`src/rtl/gpu_video_pkg.sv`:
```
// Shared video timing types: per-axis porch/sync description, two standard modes
// and a helper that sums an axis into its total period.
package gpu_video_pkg;

    typedef struct packed {
        logic [15:0] active;
        logic [15:0] front;
        logic [15:0] sync;
        logic [15:0] back;
    } axis_timing_t;

    typedef struct packed {
        axis_timing_t h;
        axis_timing_t v;
    } timing_mode_t;

    localparam timing_mode_t MODE_640X480 = '{
        h: '{active: 16'd640, front: 16'd16, sync: 16'd96,  back: 16'd48},
        v: '{active: 16'd480, front: 16'd10, sync: 16'd2,   back: 16'd33}
    };

    localparam timing_mode_t MODE_800X600 = '{
        h: '{active: 16'd800, front: 16'd40, sync: 16'd128, back: 16'd88},
        v: '{active: 16'd600, front: 16'd1,  sync: 16'd4,   back: 16'd23}
    };

    function automatic int unsigned axis_total(input axis_timing_t a);
        return 32'(a.active) + 32'(a.front) + 32'(a.sync) + 32'(a.back);
    endfunction

endpackage

```
`src/rtl/video_axis_counter.sv`:
```
// One raster axis: position counter that wraps at the axis total, plus decode of
// the visible region and the sync region from the current position.
module video_axis_counter
    import gpu_video_pkg::*;
#(
    parameter int unsigned ACTIVE_LEN = 640,
    parameter int unsigned FRONT_LEN  = 16,
    parameter int unsigned SYNC_LEN   = 96,
    parameter int unsigned BACK_LEN   = 48,
    parameter int unsigned CW         = 10
) (
    input  logic          clk,
    input  logic          rst_n,
    input  logic          step,
    output logic [CW-1:0] pos,
    output logic          wrap,
    output logic          active,
    output logic          in_sync
);

    localparam axis_timing_t TIMING = '{
        active: 16'(ACTIVE_LEN), front: 16'(FRONT_LEN),
        sync:   16'(SYNC_LEN),   back:  16'(BACK_LEN)
    };
    localparam int unsigned TOTAL      = axis_total(TIMING);
    localparam int unsigned SYNC_START = ACTIVE_LEN + FRONT_LEN;
    localparam int unsigned SYNC_END   = SYNC_START + SYNC_LEN;

    logic [CW-1:0] pos_q, pos_d;

    assign wrap = step && (32'(pos_q) == TOTAL - 1);

    always_comb begin
        pos_d = pos_q;
        if (step) begin
            pos_d = wrap ? '0 : pos_q + CW'(1);
        end
    end

    always_ff @(posedge clk or negedge rst_n) begin
        if (!rst_n) begin
            pos_q <= '0;
        end else begin
            pos_q <= pos_d;
        end
    end

    // Compare at 32 bits so a zero back porch cannot overflow the CW-wide bound.
    assign pos     = pos_q;
    assign active  = 32'(pos_q) < ACTIVE_LEN;
    assign in_sync = (32'(pos_q) >= SYNC_START) && (32'(pos_q) < SYNC_END);

endmodule

```
`src/rtl/vga_timing_generator.sv`:
```
// VGA raster timing: pixel-rate divider, H/V axis counters, and a pixel-tick delay
// line that keeps sync and blank aligned with the downstream colour fetch.
module vga_timing_generator
    import gpu_video_pkg::*;
#(
    parameter int unsigned H_ACTIVE   = 640,
    parameter int unsigned H_FRONT    = 16,
    parameter int unsigned H_SYNC_LEN = 96,
    parameter int unsigned H_BACK     = 48,
    parameter int unsigned V_ACTIVE   = 480,
    parameter int unsigned V_FRONT    = 10,
    parameter int unsigned V_SYNC_LEN = 2,
    parameter int unsigned V_BACK     = 33,
    parameter int unsigned CLK_DIV    = 2,
    parameter bit          HS_POL     = 1'b0,
    parameter bit          VS_POL     = 1'b0,
    parameter int unsigned PIPE_DELAY = 0,
    parameter int unsigned CW         = 10
) (
    input  logic          CLK,
    input  logic          RST,
    input  logic          EN,
    output logic [CW-1:0] SCREEN_POS_X,
    output logic [CW-1:0] SCREEN_POS_Y,
    output logic          PIX_EN,
    output logic          ACTIVE,
    output logic          H_SYNC,
    output logic          V_SYNC,
    output logic          VGA_BLANK_N,
    output logic          VGA_SYNC_N,
    output logic          VGA_CLK,
    output logic          LINE_START,
    output logic          FRAME_START
);

    localparam int unsigned DIV_W    = (CLK_DIV > 1) ? $clog2(CLK_DIV) : 1;
    localparam int unsigned CLK_HIGH = (CLK_DIV + 1) / 2;
    localparam int unsigned DL       = (PIPE_DELAY > 0) ? PIPE_DELAY : 1;
    // Delay-line word is {hsync, vsync, blank_n}; idle is both syncs inactive, blanked.
    localparam logic [2:0]  IDLE     = {~HS_POL, ~VS_POL, 1'b0};

    logic [DIV_W-1:0] div_q, div_d;
    logic             vga_clk_q, vga_clk_d;
    logic [2:0]       dly_q [DL];
    logic [2:0]       dly_d [DL];
    logic [2:0]       out_q, out_d;
    logic [2:0]       raw, dly_tail;
    logic             div_last;
    logic             h_wrap, h_act, h_sync_rgn;
    logic             v_wrap, v_act, v_sync_rgn;

    // RST gates the strobe so CLK_DIV=1 cannot tick while held in reset.
    assign div_last = 32'(div_q) == CLK_DIV - 1;
    assign PIX_EN   = EN && RST && div_last;

    video_axis_counter #(
        .ACTIVE_LEN(H_ACTIVE), .FRONT_LEN(H_FRONT), .SYNC_LEN(H_SYNC_LEN),
        .BACK_LEN(H_BACK), .CW(CW)
    ) u_h (
        .clk(CLK), .rst_n(RST), .step(PIX_EN), .pos(SCREEN_POS_X),
        .wrap(h_wrap), .active(h_act), .in_sync(h_sync_rgn)
    );

    video_axis_counter #(
        .ACTIVE_LEN(V_ACTIVE), .FRONT_LEN(V_FRONT), .SYNC_LEN(V_SYNC_LEN),
        .BACK_LEN(V_BACK), .CW(CW)
    ) u_v (
        .clk(CLK), .rst_n(RST), .step(h_wrap), .pos(SCREEN_POS_Y),
        .wrap(v_wrap), .active(v_act), .in_sync(v_sync_rgn)
    );

    assign ACTIVE      = h_act && v_act;
    assign LINE_START  = h_wrap;
    assign FRAME_START = v_wrap;
    assign raw         = {h_sync_rgn ? HS_POL : ~HS_POL, v_sync_rgn ? VS_POL : ~VS_POL, ACTIVE};
    assign dly_tail    = (PIPE_DELAY == 0) ? raw : dly_q[DL-1];

    always_comb begin
        div_d     = div_q;
        vga_clk_d = vga_clk_q;
        dly_d     = dly_q;
        out_d     = out_q;
        if (EN) begin
            div_d     = div_last ? '0 : div_q + DIV_W'(1);
            vga_clk_d = 32'(div_d) < CLK_HIGH;
            out_d     = dly_tail;
        end
        if (PIX_EN) begin
            dly_d[0] = raw;
            for (int i = 1; i < DL; i++) begin
                dly_d[i] = dly_q[i-1];
            end
        end
    end

    always_ff @(posedge CLK or negedge RST) begin
        if (!RST) begin
            div_q     <= '0;
            vga_clk_q <= 1'b0;
            out_q     <= IDLE;
            for (int i = 0; i < DL; i++) begin
                dly_q[i] <= IDLE;
            end
        end else begin
            div_q     <= div_d;
            vga_clk_q <= vga_clk_d;
            out_q     <= out_d;
            dly_q     <= dly_d;
        end
    end

    assign H_SYNC      = out_q[2];
    assign V_SYNC      = out_q[1];
    assign VGA_BLANK_N = out_q[0];
    assign VGA_CLK     = vga_clk_q;
    assign VGA_SYNC_N  = 1'b0;

endmodule

```
`config.mk`:
```
export PLATFORM = asap7
export DESIGN_NAME = vga_timing_generator
export DESIGN_NICKNAME = d
export VERILOG_FILES = /design/src/rtl/gpu_video_pkg.sv /design/src/rtl/video_axis_counter.sv /design/src/rtl/vga_timing_generator.sv
export SDC_FILE = /design/constraint.sdc
export NUM_CORES = 1
export LEC_CHECK = 0
export BUFFER_PORTS_ARGS = -buffer_cell BUFx2_ASAP7_75t_R
export CAP_MARGIN = 20
export CELL_PAD_IN_SITES_DETAIL_PLACEMENT = 2
export CELL_PAD_IN_SITES_GLOBAL_PLACEMENT = 2
export CORE_ASPECT_RATIO = 1.2
export CORE_UTILIZATION = 29
export CORNER = TC
export CTS_BUF_LIST = BUFx4_ASAP7_75t_R BUFx8_ASAP7_75t_R
export CTS_CLUSTER_DIAMETER = 20
export CTS_CLUSTER_SIZE = 16
export DETAILED_ROUTE_END_ITERATION = 16
export PLACE_DENSITY_LB_ADDON = 0.1
export RECOVER_POWER = 50
export SYNTH_ARGS = -nofsm -noshare
export SYNTH_HDL_FRONTEND = slang
export SYNTH_SLANG_ARGS = --single-unit
```
`constraint.sdc`:
```
# times in ps, capacitances in fF
create_clock -name CLK -period 500 [get_ports CLK]
set_input_delay 50 -clock CLK [delete_from_list [all_inputs] [get_ports CLK]]
set_output_delay 50 -clock CLK [all_outputs]
set_load 3 [all_outputs]
```
Yosys cells after proc, flatten, opt, wreduce, memory -nomap -nowiden
Cells that the tools add are included.
- equal/unequal tests: 2
- $lt $le $gt $ge: 7
- reduce and logical (&&, ||, !) cells: 7
- add/sub/neg operators: 3
- mux-type cells: 5
- operator list (operator ; count):
    adder 10 x 1 -> 10 bit, second input constant ; 2
    equality test 10 bit, second input constant ; 2
    less-than comparator 10 bit, second input constant ; 2
    less-than comparator 10 x 9 -> 1 bit, second input constant ; 2
    two-way mux 10 bit ; 2
    greater-or-equal comparator 10 bit, second input constant ; 1
    greater-or-equal comparator 10 x 9 -> 1 bit, second input constant ; 1
    logical AND 1 bit ; 7
    two-way mux 1 bit ; 3
    adder 1 bit, second input constant ; 1
    less-than comparator 1 bit, second input constant ; 1
- register bits after elaboration: 25
- logic and storage cells: 29

Depth between registers and ports, before layout
Gate-level depths: netlist of the first run.
- depth in word-level cells: 5
- depth in mapped cells: 8
- depth with buffers taken out: 6

By module
From an unflattened synthesis of the first run, not the netlist that was laid out.
- cells, all modules: 134
- area, all modules: 19.348 µm²
- modules (own cells, without submodules) (module ; area an instance (µm²) ; cells an instance ; times used ; sequential area each (µm²)):
    video_axis_counter at u_v ; 8.034 ; 55 ; 1 ; 3.791
    video_axis_counter at u_h ; 7.742 ; 54 ; 1 ; 3.791
    vga_timing_generator ; 3.572 ; 25 ; 1 ; 1.895

Least setup slack after synthesis of the first run
No wires, ideal clock.
- kind: register -> register
- start: register u_h.pos_q[2], in the netlist u_h.pos[2]
- end: register u_v.pos_q[1], in the netlist u_v.pos[1]
- data required time: 472.1 ps
- stages on the path, launching flop included: 8
- arrival: 287.7 ps
- setup time: 27.9 ps
- slack: 184.4 ps
- cells stage by stage: DFFASRHQNx1 > OR3x1 > OR5x1 > BUFx6f > OR3x2 > INVx1 > AND2x2 > XNOR2x1
- longest elaborated chain between the ends: 4
- RTL lines (what ; RTL line ; RTL):
    start, declared ; video_axis_counter.sv:29 ; logic [CW-1:0] pos_q, pos_d;
    start signal, assigned ; video_axis_counter.sv:44 ; pos_q <= pos_d;
    equality test 10 bit * ; video_axis_counter.sv:31 ; assign wrap = step && (32'(pos_q) == TOTAL - 1);
    logical AND 1 bit * ; video_axis_counter.sv:31 ;
    net LINE_START ; vga_timing_generator.sv:32 ; output logic LINE_START,
    logical AND 1 bit ; video_axis_counter.sv:31 ;
    two-way mux 10 bit ; video_axis_counter.sv:36 ; pos_d = wrap ? '0 : pos_q + CW'(1);
    end signal, assigned ; video_axis_counter.sv:44 ;
    end, declared ; video_axis_counter.sv:29 ;
The timed path passes the listed nets; every way through them passes the cells marked *.
A chain may end at the register's enable or synchronous reset.

Final worst setup path of the first run
- start: register u_h.pos_q[2], in the netlist u_h.pos[2]
- end: output FRAME_START
- longest elaborated chain between the ends: 3
- RTL lines (what ; RTL line ; RTL):
    equality test 10 bit ; video_axis_counter.sv:31 ;
    logical AND 1 bit (2 in a row) ; video_axis_counter.sv:31 ;
    end, declared ; vga_timing_generator.sv:33 ; output logic FRAME_START
Every way passes these cells.

==> results by group, run 1 <==
Worst setup path
  • Worst Path Max Fanout: 14
  • R2r worst-path depth: 5
  • Critical Path Source Type: flip-flop
  • Worst Path Arrival: 377 ps
  • CP Capture Point: FRAME_START
  • CP max stage delay: 72 ps
  • Worst Setup End Kind: output port
  • Critical setup path kind: reg -> out
  • Slowest-stage cell, CP: OR5x1
  • Critical path origin: u_h.pos[2]$_DFFE_PN0P_
  • Reg-to-Reg End: u_v.pos[6]$_DFFE_PN0P_
  • Crit-path cells: OR3x1, OR5x1, OR3x2, OR2x4, INVx1, BUFx2
  • Critical Path RT: around 450 ps
  • Register-to-register setup slack: 156 ps
  • R2R Path Start: u_h.pos[2]$_DFFE_PN0P_

Placement
  • RD Place Congestion: 0.5246
  • I/O Buffers: 30
  • Placed Cells: 253
  • Hpwl dp: 337 um
  • Placed Area: between 20 and 25 um^2

Clock network
  • Clock Tree Buf Depth: 2
  • Post-CTS Resized: 0
  • Post-CTS setup buffers: 0
  • Inserted Clock Buffers: 3
  • CTS Sinks: 25
  • CTS tree: done
  • Cts hold-fix bufs: 0
  • Clock root buffer: BUFx4
  • Clk Latency, worst-skew pair: 54 ps
  • Htree depth: 1
  • Clock transition at path regs: 26 ps

STA
  • Slew Viols, Final: 0
  • Setup TNS: 0 ps
  • FMAX: about 2.3 GHz
  • RSZ-0062 raised after global routing: no
  • Slew margin rel.: 62.36%
  • Final Setup Violations: 0
  • Final Cycle Share: 85.47%
  • Endpoints failing hold: 0
  • Worst slew pin tran: ~120 ps
  • Fin crit period: roughly 430 ps
  • Clock Skew: 2.932 ps

Synth
  • Synth area leader: DFFASRHQNx1
  • Top-count cell post-synth: INVx1
  • Post-synth ARST share: 100.0%
  • Synth top cells by count: INVx1, DFFASRHQNx1, XNOR2x2, OR3x1
  • Mapped cell area: between 15 and 20 um^2
  • Post-Syn Area per Cell: ~0.14 um^2
  • Sequential fraction of the synthesis area: 48.22%
  • Yosys cell types: 31
  • FF+latch count, synth: 25
  • Synth area leaders: DFFASRHQNx1, XNOR2x2, INVx1
  • Post-Synthesis Cells: 137
  • Yosys Warn Count: 1
  • Top cell type's share of synthesized area: 48.22%
  • Main synth FF type: DFFASRHQNx1

Detailed routing
  • DRT antenna net count: 0
  • Routed via count: 1,358
  • WL M3: 208 um
  • 1st-pass router iterations: 3
  • WL final: roughly 420 um
  • DRT iter0 DRCs: 12
  • Wire per inst: approximately 1.6 um
  • Drt drc: 0
  • WL M4: 26 um
  • Vias per std cell: 5.284
  • WL M2: ~170 um

Finish
  • N_diodes: 0
  • Share of layout cells above drive strength 1: 31.94%
  • Design Area, Final: 24.73 um^2
  • # nets final: a little under 200
  • Area grow syn2layout: 25.82%
  • Layout fillers: 420
  • Layout Cells excl Fill: around 260

Worst hold path
  • Worst hold path class: in -> async

Floorplan
  • Die width: 9.515 um
  • Site Rows: 33
  • I/O pin count: 32
  • Die Span Y: 11.02 um
  • Initial Util: 29.60%
  • Die footprint: about 100 um^2
  • Core area: about 66 um^2

Flow run
  • Max Cap Viol: 0

Global routing
  • Gr usage total: 5.100%
  • Total grt overflow: 0
  • Vias in the first global route: 1,388
  • First-pass GRT wire length: 680 um
  • Pin count of the biggest net entering global routing: 28

Pwr
  • PwrDens: 6701 nW/um^2
  • Maximum VDD drop: between 1 and 1.5 mV
  • P_leak: 16.55 nW

Run status
  • Outcome: completed
[sequential cells by signal, indices dropped and copies added, names as in the netlist]
register,cells
u_v.pos,10
VGA_CLK,1
div_last,1
u_h.pos,10
out_q,3
[logic make-up (layout without fill, tap and decap cells)]
| logic type | Yosys count | after routing | synth area share [%] |
|---|---|---|---|
| buf+inv | 36 | 66 | 9.941 |
| flops | 25 | 25 | 48.22 |
| compound gates | 13 | 13 | 6.677 |
| other cells | 2 | 26 | 0.4451 |
| xor+xnor | 14 | 14 | 11.72 |
| simple gates | 47 | 47 | 23.00 |
[how the worst min path moves through the flow]
stage,start,end,slack (ps),cells past startpoint
3_5_place_dp,out_q[2]$_DFFE_PN1P_,out_q[2]$_DFFE_PN1P_,60,1
6_report,RST,div_last$_DFFE_PN0P_,28,2
3_3_place_gp,out_q[2]$_DFFE_PN1P_,out_q[2]$_DFFE_PN1P_,61,1
4_1_cts,RST,div_last$_DFFE_PN0P_,18,2
2_1_floorplan,RST,out_q[1]$_DFFE_PN1P_,23,0
5_1_grt,EN,out_q[2]$_DFFE_PN1P_,28,3
[layout by cell type (no fill, tap or decap)]
| cell type | netlist | layout |
|---|---|---|
| AND2x2 | 3 | 3 |
| AND3x1 | 8 | 8 |
| AND3x2 | 1 | 1 |
| AND4x1 | 2 | 2 |
| AO21x1 | 6 | 6 |
| AOI21x1 | 1 | 1 |
| BUFx2 | 1 | 31 |
| BUFx4 | 0 | 4 |
| DFFASRHQNx1 | 25 | 25 |
| INVx1 | 30 | 30 |
| INVx3 | 1 | 1 |
| NAND2x1 | 2 | 2 |
| NOR2x1 | 3 | 3 |
| OA211x2 | 1 | 1 |
| OA21x2 | 2 | 2 |
| OAI21x1 | 3 | 3 |
| OR2x2 | 3 | 3 |
| OR2x4 | 1 | 1 |
| OR3x1 | 9 | 9 |
| OR3x2 | 1 | 1 |
| OR3x4 | 1 | 1 |
| OR4x1 | 8 | 8 |
| OR4x2 | 1 | 1 |
| OR5x1 | 3 | 3 |
| OR5x2 | 1 | 1 |
| TIEHIx1 | 1 | 25 |
| TIELOx1 | 1 | 1 |
| XNOR2x1 | 4 | 4 |
| XNOR2x2 | 10 | 10 |
[critical path, delay by kind of cell, from the launching register on]
kind | cells | cell delay (ps)
and+or+nand+nor | 4 | 214
DFF | 1 | 72
buffers and inverters | 2 | 33
[power breakdown]
group | leakage [nW] | switching (mW) | internal (mW)
logic | 11.8 | 0.0300 | 0.0270
registers | 4.29 | 0.0141 | 0.0629
clock network | 0.477 | 0.0172 | 0.0145
[stage by stage]
step	setup WS [ps]	total power [mW]	util, %	hold WS (ps)
after detailed placement	136.7	0.1362	36.65	59.56
final	72.67	0.1657	37.24	27.65
after CTS	73.43	0.1678	37.26	18.47
after floorplan	184.4	0.1201	-	23.33
after global placement	142.9	0.1357	36.65	60.51
after global routing	61.77	0.1722	37.24	28.24
[area by class of cell]
class                   count  area [um^2]  area share (%)
well taps                  66        1.925           7.783
tie cells                  26        1.137           4.599
clock buffers               4       0.4082           1.651
inverters                  31        1.385           5.601
multi-input cells          74        8.136           32.90
flip-flops and latches     25        9.477           38.33
repair buffers             31        2.260           9.139
[routing by layer]
layer	GRT usage, %	part of all wire, %
M7	0	0
M4	1.424	6.2
M6	0	0
M3	10.12	50
M5	1.962	3.8
M2	11.44	40
(Power assumes the default switching activity.)
==> inputs of run 2 (changes only) <==
- SYNTH_HIERARCHICAL: not set -> 1
- SYNTH_MINIMUM_KEEP_SIZE: not set -> 0
==> run 2 against run 1 <==
  * Sequential power down 15%
  * Synthesized cell count fell by 2.2%
  * Setup slack lost 37 ps
  * Critical endpoint unchanged
  * Critical path depth up 2
  * Combinational power decreased by 19%
  * Register-to-register slack got worse by 94 ps
  * Clock power hardly changed
  * First-iteration DRC count down 67%
  * Sequential cell count unchanged
  * Final cell count decreased by 1.9%
  * Worst hold slack improved by 1.9 ps
  * Synthesized area fell by 1.6%
==> results by group, run 2 <==
STA
  • Slew Viols, Final: 0 (unchanged)
  • Final Cycle Share: 92.87% (+7.4 points)
  • Worst slew pin tran: 112.0 ps (-8.482 ps)
  • Setup TNS: 0 ps (unchanged)
  • RSZ-0062 raised after global routing: no
  • FMAX: 2.154 GHz (-8.0%)
  • Slew margin rel.: 65.01% (+2.7 points)
  • Endpoints failing hold: 0 (unchanged)
  • Fin crit period: 464.4 ps (+37.02 ps)
  • Clock Skew: 3.009 ps (+0.07713 ps)
  • Final Setup Violations: 0 (unchanged)

Global routing
  • Pin count of the biggest net entering global routing: 26 (-7.1%)
  • First-pass GRT wire length: 657 um (-3.4%)
  • Total grt overflow: 0 (unchanged)
  • Vias in the first global route: 1,375 (-0.94%)
  • Gr usage total: 4.995% (-0.10 points)

Worst setup path
  • Worst Path Arrival: 414 ps (+37 ps)
  • Most numerous cell on the critical path: INVx1
  • Register-to-register setup slack: 61 ps (-94 ps)
  • Worst Path Max Fanout: 5 (-9)
  • Critical Path RT: 450 ps (about the same)
  • Crit-path cells: INVx1, AND3x1, INVx1, OR3x1, OR5x1, INVx1, AND4x1, BUFx2
  • Critical Path Source Type: flip-flop
  • R2R Path Start: div_last$_DFFE_PN0P_
  • Slowest-stage cell, CP: DFFASRHQNx1
  • R2r worst-path depth: 10 (+5)
  • Reg-to-Reg End: u_v/pos[7]$_DFFE_PN0P_
  • Critical setup path kind: reg -> out
  • Worst Setup End Kind: output port
  • CP max stage delay: 74 ps (+2 ps)

Pwr
  • Clk pwr share: 22.3% (+3.2 points)
  • P_leak: 18.77 nW (+13%)
  • Sw Share: 34.62% (-2.4 points)
  • Maximum VDD drop: 1.170 mV (+13%)
  • Switch Pwr: 0.04949 mW (-19%)
  • Comb power frac: 32.1% (-2.3 points)
  • PwrDens: 5830 nW/um^2 (-13%)
  • Reg power frac: 45.6% (-0.9 points)
  • Internal power: 0.09346 mW (-10%)

Clock network
  • Cts hold-fix bufs: 0 (unchanged)
  • Post-CTS setup buffers: 0 (unchanged)
  • Clk Latency, worst-skew pair: 54 ps (about the same)
  • Clock Tree Buf Depth: 2 (unchanged)
  • Clock transition at path regs: 26 ps (about the same)
  • Htree depth: 1 (unchanged)
  • Inserted Clock Buffers: 3 (unchanged)
  • Clock root buffer: BUFx4
  • Post-CTS Resized: 0 (unchanged)
  • CTS tree: done
  • CTS Sinks: 25 (unchanged)

Synth
  • Mapped cell area: 19.35 um^2 (-1.6%)
  • Top-count cell post-synth: INVx1
  • Sequential fraction of the synthesis area: 48.98% (+0.76 points)
  • Main synth FF type: DFFASRHQNx1
  • Post-Synthesis Cells: 134 (-2.2%)
  • Yosys cell types: 29 (-6.5%)
  • Synth area leader: DFFASRHQNx1
  • Post-synth ARST share: 100.0% (unchanged)
  • FF+latch count, synth: 25 (unchanged)
  • Top cell type's share of synthesized area: 48.98% (+0.76 points)
  • Post-Syn Area per Cell: 0.1444 um^2 (+0.65%)
  • Synth top cells by count: INVx1, DFFASRHQNx1, XNOR2x2, OR3x1
  • Synth area leaders: DFFASRHQNx1, XNOR2x2, INVx1
  • Yosys Warn Count: 34 (+33)

Floorplan
  • Die Span Y: 10.95 um (-0.64%)
  • Initial Util: 30.27% (+0.67 points)
  • Die width: 9.456 um (-0.62%)
  • I/O pin count: 32 (unchanged)
  • Die footprint: 103.5 um^2 (-1.3%)
  • Site Rows: 32 (-3.0%)
  • Core area: 63.92 um^2 (-3.7%)

Placement
  • Hpwl dp: 331.8 um (-1.5%)
  • RD Place Congestion: 0.5047 (-3.8%)
  • I/O Buffers: 30 (unchanged)
  • Placed Area: 24.14 um^2 (-0.78%)

Detailed routing
  • DRT iter0 DRCs: 4 (-8)
  • 1st-pass router iterations: 2 (-1)
  • WL final: 403 um (-3.8%)
  • DRT antenna net count: 0 (unchanged)
  • Routed via count: 1,301 (-4.2%)
  • WL M3: 234 um (+13%)
  • WL M4: 16 um (-38%)
  • Vias per std cell: 5.163 (-2.3%)
  • Wire per inst: 1.599 um (-1.9%)
  • Drt drc: 0 (unchanged)
  • WL M2: 139 um (-17%)

Finish
  • N_diodes: 0 (unchanged)
  • Design Area, Final: 24.52 um^2 (-0.83%)
  • Commonest non-fill, non-tap cell in the layout: BUFx2
  • Area grow syn2layout: 26.75%
  • Share of layout cells above drive strength 1: 35.11% (+3.2 points)
  • # nets final: 192 (-1.5%)
  • Most frequent cells in the layout: BUFx2, INVx1, DFFASRHQNx1, TIEHIx1, XNOR2x2

Flow run
  • Max Cap Viol: 0 (unchanged)

Run status
  • Outcome: completed

Worst hold path
  • Worst hold path class: in -> async
run 2: cell types whose count changed after synthesis, moves of 2 or more:
cell     delta
AND3x1      -5
INVx1       -4
AND2x2      +3
NAND2x1     +3
NOR2x1      +3
OR4x1       -3
XNOR2x1     -3
XNOR2x2     +3
AO21x1      -2
INVx2       +2
OA21x2      +2
TIEHIx1     +2
run 2: layout make-up:
type	count	area, um^2
clock buffer	4	0.4082
fill	409	39.40
inverter	28	1.239
multi-input combinational	74	8.136
sequential	25	9.477
tap	64	1.866
tie	26	1.137
timing repair buffer	31	2.260
run 2: worst max-delay path by stage:
stage                    startpoint                     end  slack, ps  cells past startpoint
6_report       div_last$_DFFE_PN0P_             FRAME_START         36                      8
5_1_grt        div_last$_DFFE_PN0P_             FRAME_START         14                      8
4_1_cts        div_last$_DFFE_PN0P_             FRAME_START         30                      8
3_5_place_dp                     EN  u_v/pos[8]$_DFFE_PN0P_         51                     10
3_3_place_gp                     EN  u_v/pos[8]$_DFFE_PN0P_         60                     10
2_1_floorplan  div_last$_DFFE_PN0P_  u_v/pos[8]$_DFFE_PN0P_         54                     10
run 2: through the flow:
step / worst slack (ps) / cells / power, mW / util, % / hold WS, ps
global route: 14.48 / 252 / 0.1490 / 38.37 / 31.83
finish: 35.65 / 252 / 0.1430 / 38.37 / 29.52
floorplan: 54.37 / 156 / 0.1000 / - / 23.33
CTS: 30.13 / 252 / 0.1450 / 38.41 / 20.59
detailed placement: 51.04 / 248 / 0.1132 / 37.77 / 72.64
global placement: 59.65 / 248 / 0.1124 / 37.77 / 72.57
run 2: cell families (layout without fill, tap and decap cells):
group / after synthesis / in the layout / synth area share [%]
AND/OR/NAND/NOR: 44 / 44 / 21.40
buffers and inverters: 31 / 63 / 8.063
flip-flops: 25 / 25 / 48.98
AO/OA/AOI/OAI: 16 / 16 / 8.968
XOR/XNOR: 14 / 14 / 11.68
other: 4 / 26 / 0.9043
run 2: power groups by stage:
stage / Sequential [mW] / Combinational, mW / Clock [mW]
floorplan: 0.0654 / 0.0346 / 0
global placement: 0.0665 / 0.0459 / 0
detailed placement: 0.0669 / 0.0463 / 0
CTS: 0.0653 / 0.0465 / 0.0331
global route: 0.0661 / 0.0486 / 0.0343
finish: 0.0652 / 0.0459 / 0.0319
run 2: critical path: cells and delay by family (launching register included):
kind,cells,cell delay (ps)
buffers and inverters,4,96
DFF,1,74
and+or+nand+nor,4,189
run 2: per-layer routing:
metal	GRT usage, %	vias to the layer above	share of wire, %
M1	-	503	-
M2	8.988	725	34
M7	0	-	0
M5	1.570	0	3.2
M4	1.361	23	4.0
M6	0	0	0
M3	11.97	50	58
==> inputs of run 3 (changes only) <==
- clock period: 500 -> 600 ps (I/O delays scaled with it)
==> run 3 against run 2 <==
  * Wire length increased by 1.7%
  * Cell area did not move
  * Combinational power is 17% lower
  * Die area is the same
  * Sequential share of layout area unchanged
  * Sequential power shrank 16%
  * Sequential cell count did not move
  * Worst hold slack improved by 11 ps
  * Clock-buffer cell count unchanged
  * Final cell count is the same
  * Power fell by 17%
  * Critical path type unchanged
==> results by group, run 3 (synthesized netlist as in run 2, its figures left out) <==
Global routing
  • Total grt overflow: 0 (unchanged)
  • Vias in the first global route: 1,424 (+3.6%)
  • Gr usage total: 5.124% (+0.13 points)
  • Pin count of the biggest net entering global routing: 26 (unchanged)
  • First-pass GRT wire length: 678 um (+3.2%)

Detailed routing
  • WL final: 410 um (+1.7%)
  • 1st-pass router iterations: 2 (unchanged)
  • Wire per inst: 1.627 um (+1.7%)
  • DRT iter0 DRCs: 35 (+31)
  • Vias per std cell: 5.321 (+3.1%)
  • DRT antenna net count: 0 (unchanged)
  • Drt drc: 0 (unchanged)
  • Routed via count: 1,341 (+3.1%)

Placement
  • Hpwl dp: 329.5 um (-0.69%)
  • RD Place Congestion: 0.5076 (+0.57%)
  • I/O Buffers: 30 (unchanged)
  • Placed Cells: 248 (unchanged)

Clock network
  • Clock root buffer: BUFx4
  • Htree depth: 1 (unchanged)
  • Cts hold-fix bufs: 0 (unchanged)
  • Post-CTS Resized: 0 (unchanged)
  • Inserted Clock Buffers: 3 (unchanged)
  • CTS Sinks: 25 (unchanged)
  • Clk Latency, worst-skew pair: 53 ps (about the same)
  • Clock Tree Buf Depth: 2 (unchanged)
  • CTS tree: done
  • Clock transition at path regs: 26 ps (about the same)
  • Post-CTS setup buffers: 0 (unchanged)

Worst setup path
  • Critical Path Source Type: flip-flop
  • WP buf/inv: 4 (unchanged)
  • Critical Path RT: 540 ps (+90 ps)
  • R2r worst-path depth: 10 (unchanged)
  • Slowest-stage cell, CP: DFFASRHQNx1
  • Worst path top cell family by delay: simple AND/OR/NAND/NOR gates
  • Register-to-register setup slack: 161 ps (+100 ps)
  • Critical setup path kind: reg -> out
  • Crit-path cells: INVx1, AND3x1, INVx1, OR3x1, OR5x1, INVx1, AND4x1, BUFx2
  • Worst Setup End Kind: output port
  • Reg-to-Reg End: u_v/pos[7]$_DFFE_PN0P_
  • CP max stage delay: 74 ps (about the same)
  • Worst Path Max Fanout: 5 (unchanged)
  • R2R Path Start: div_last$_DFFE_PN0P_
  • Most numerous cell on the critical path: INVx1
  • Worst Path Arrival: 416 ps (+2 ps)

Finish
  • Layout fillers: 413 (+0.98%)
  • Finished Core Util: 38.37% (unchanged)
  • Share of layout cells above drive strength 1: 35.11% (unchanged)
  • Most frequent cells in the layout: BUFx2, INVx1, DFFASRHQNx1, TIEHIx1, XNOR2x2
  • Layout Cells excl Fill: 252 (unchanged)
  • Area grow syn2layout: 26.75% (unchanged)
  • Commonest non-fill, non-tap cell in the layout: BUFx2
  • N_diodes: 0 (unchanged)
  • # nets final: 192 (unchanged)

STA
  • Final Cycle Share: 79.32%
  • RSZ-0062 raised after global routing: no
  • Worst slew pin tran: 116.6 ps (+4.607 ps)
  • Fin crit period: 475.9 ps
  • Slew Viols, Final: 0 (unchanged)
  • Final Setup Violations: 0 (unchanged)
  • Endpoints failing hold: 0 (unchanged)
  • FMAX: 2.101 GHz
  • Clock Skew: 2.787 ps (-0.2221 ps)
  • Setup TNS: 0 ps (unchanged)
  • Slew margin rel.: 63.57% (-1.4 points)

Floorplan
  • Die width: 9.456 um (unchanged)
  • I/O pin count: 32 (unchanged)
  • Site Rows: 32 (unchanged)
  • Die footprint: 103.5 um^2 (unchanged)
  • Initial Util: 30.27% (unchanged)
  • Die Span Y: 10.95 um (unchanged)
  • Core area: 63.92 um^2 (unchanged)

Flow run
  • Max Cap Viol: 0 (unchanged)

Run status
  • Outcome: completed

Pwr
  • PwrDens: 4854 nW/um^2 (-17%)
  • P_leak: 18.77 nW (unchanged)
  • Maximum VDD drop: 0.9338 mV (-20%)

Worst hold path
  • Worst hold path class: in -> async
[run 3: worst max path at each step]
stage                                     from                endpoint  slack [ps]  cells past startpoint
after global routing      div_last$_DFFE_PN0P_             FRAME_START         104                      8
after floorplan                             EN  u_v/pos[8]$_DFFE_PN0P_         153                     10
after CTS                 div_last$_DFFE_PN0P_             FRAME_START         119                      8
after detailed placement                    EN  u_v/pos[8]$_DFFE_PN0P_         140                     10
final                     div_last$_DFFE_PN0P_             FRAME_START         124                      8
after global placement                      EN  u_v/pos[8]$_DFFE_PN0P_         150                     10
[run 3: stage by stage]
| stage | power [mW] | hold slack, ps | worst slack, ps | area (um^2) |
|---|---|---|---|---|
| 2_1_floorplan | 0.08335 | 33.33 | 153.3 | 20.31 |
| 3_3_place_gp | 0.09366 | 72.47 | 149.9 | 24.14 |
| 3_5_place_dp | 0.09429 | 73.02 | 140.4 | 24.14 |
| 4_1_cts | 0.1206 | 30.71 | 119.4 | 24.55 |
| 5_1_grt | 0.1243 | 42.50 | 104.2 | 24.52 |
| 6_report | 0.1190 | 40.36 | 124.1 | 24.52 |
[run 3: final cells by class]
cell class	instances	area [um^2]	area share, %
tie	26	1.137	4.637
clock buffer	4	0.4082	1.665
timing repair buffer	31	2.260	9.215
multi-input combinational	74	8.136	33.17
tap	64	1.866	7.610
inverter	28	1.239	5.053
sequential	25	9.477	38.64
[run 3: per-layer routing]
layer	track usage [%]	vias up	wire (um)
M5	1.691	0	14
M2	9.767	766	146
M7	0	-	0
M1	-	502	-
M6	0	0	0
M4	1.441	19	21
M3	11.73	54	227
[run 3: power breakdown]
part           leakage [nW]  internal [mW]  switching [mW]  total, mW
clock network         0.477         0.0121          0.0144     0.0264
logic                  14.0         0.0186          0.0195     0.0380
registers              4.28         0.0473         0.00730     0.0546
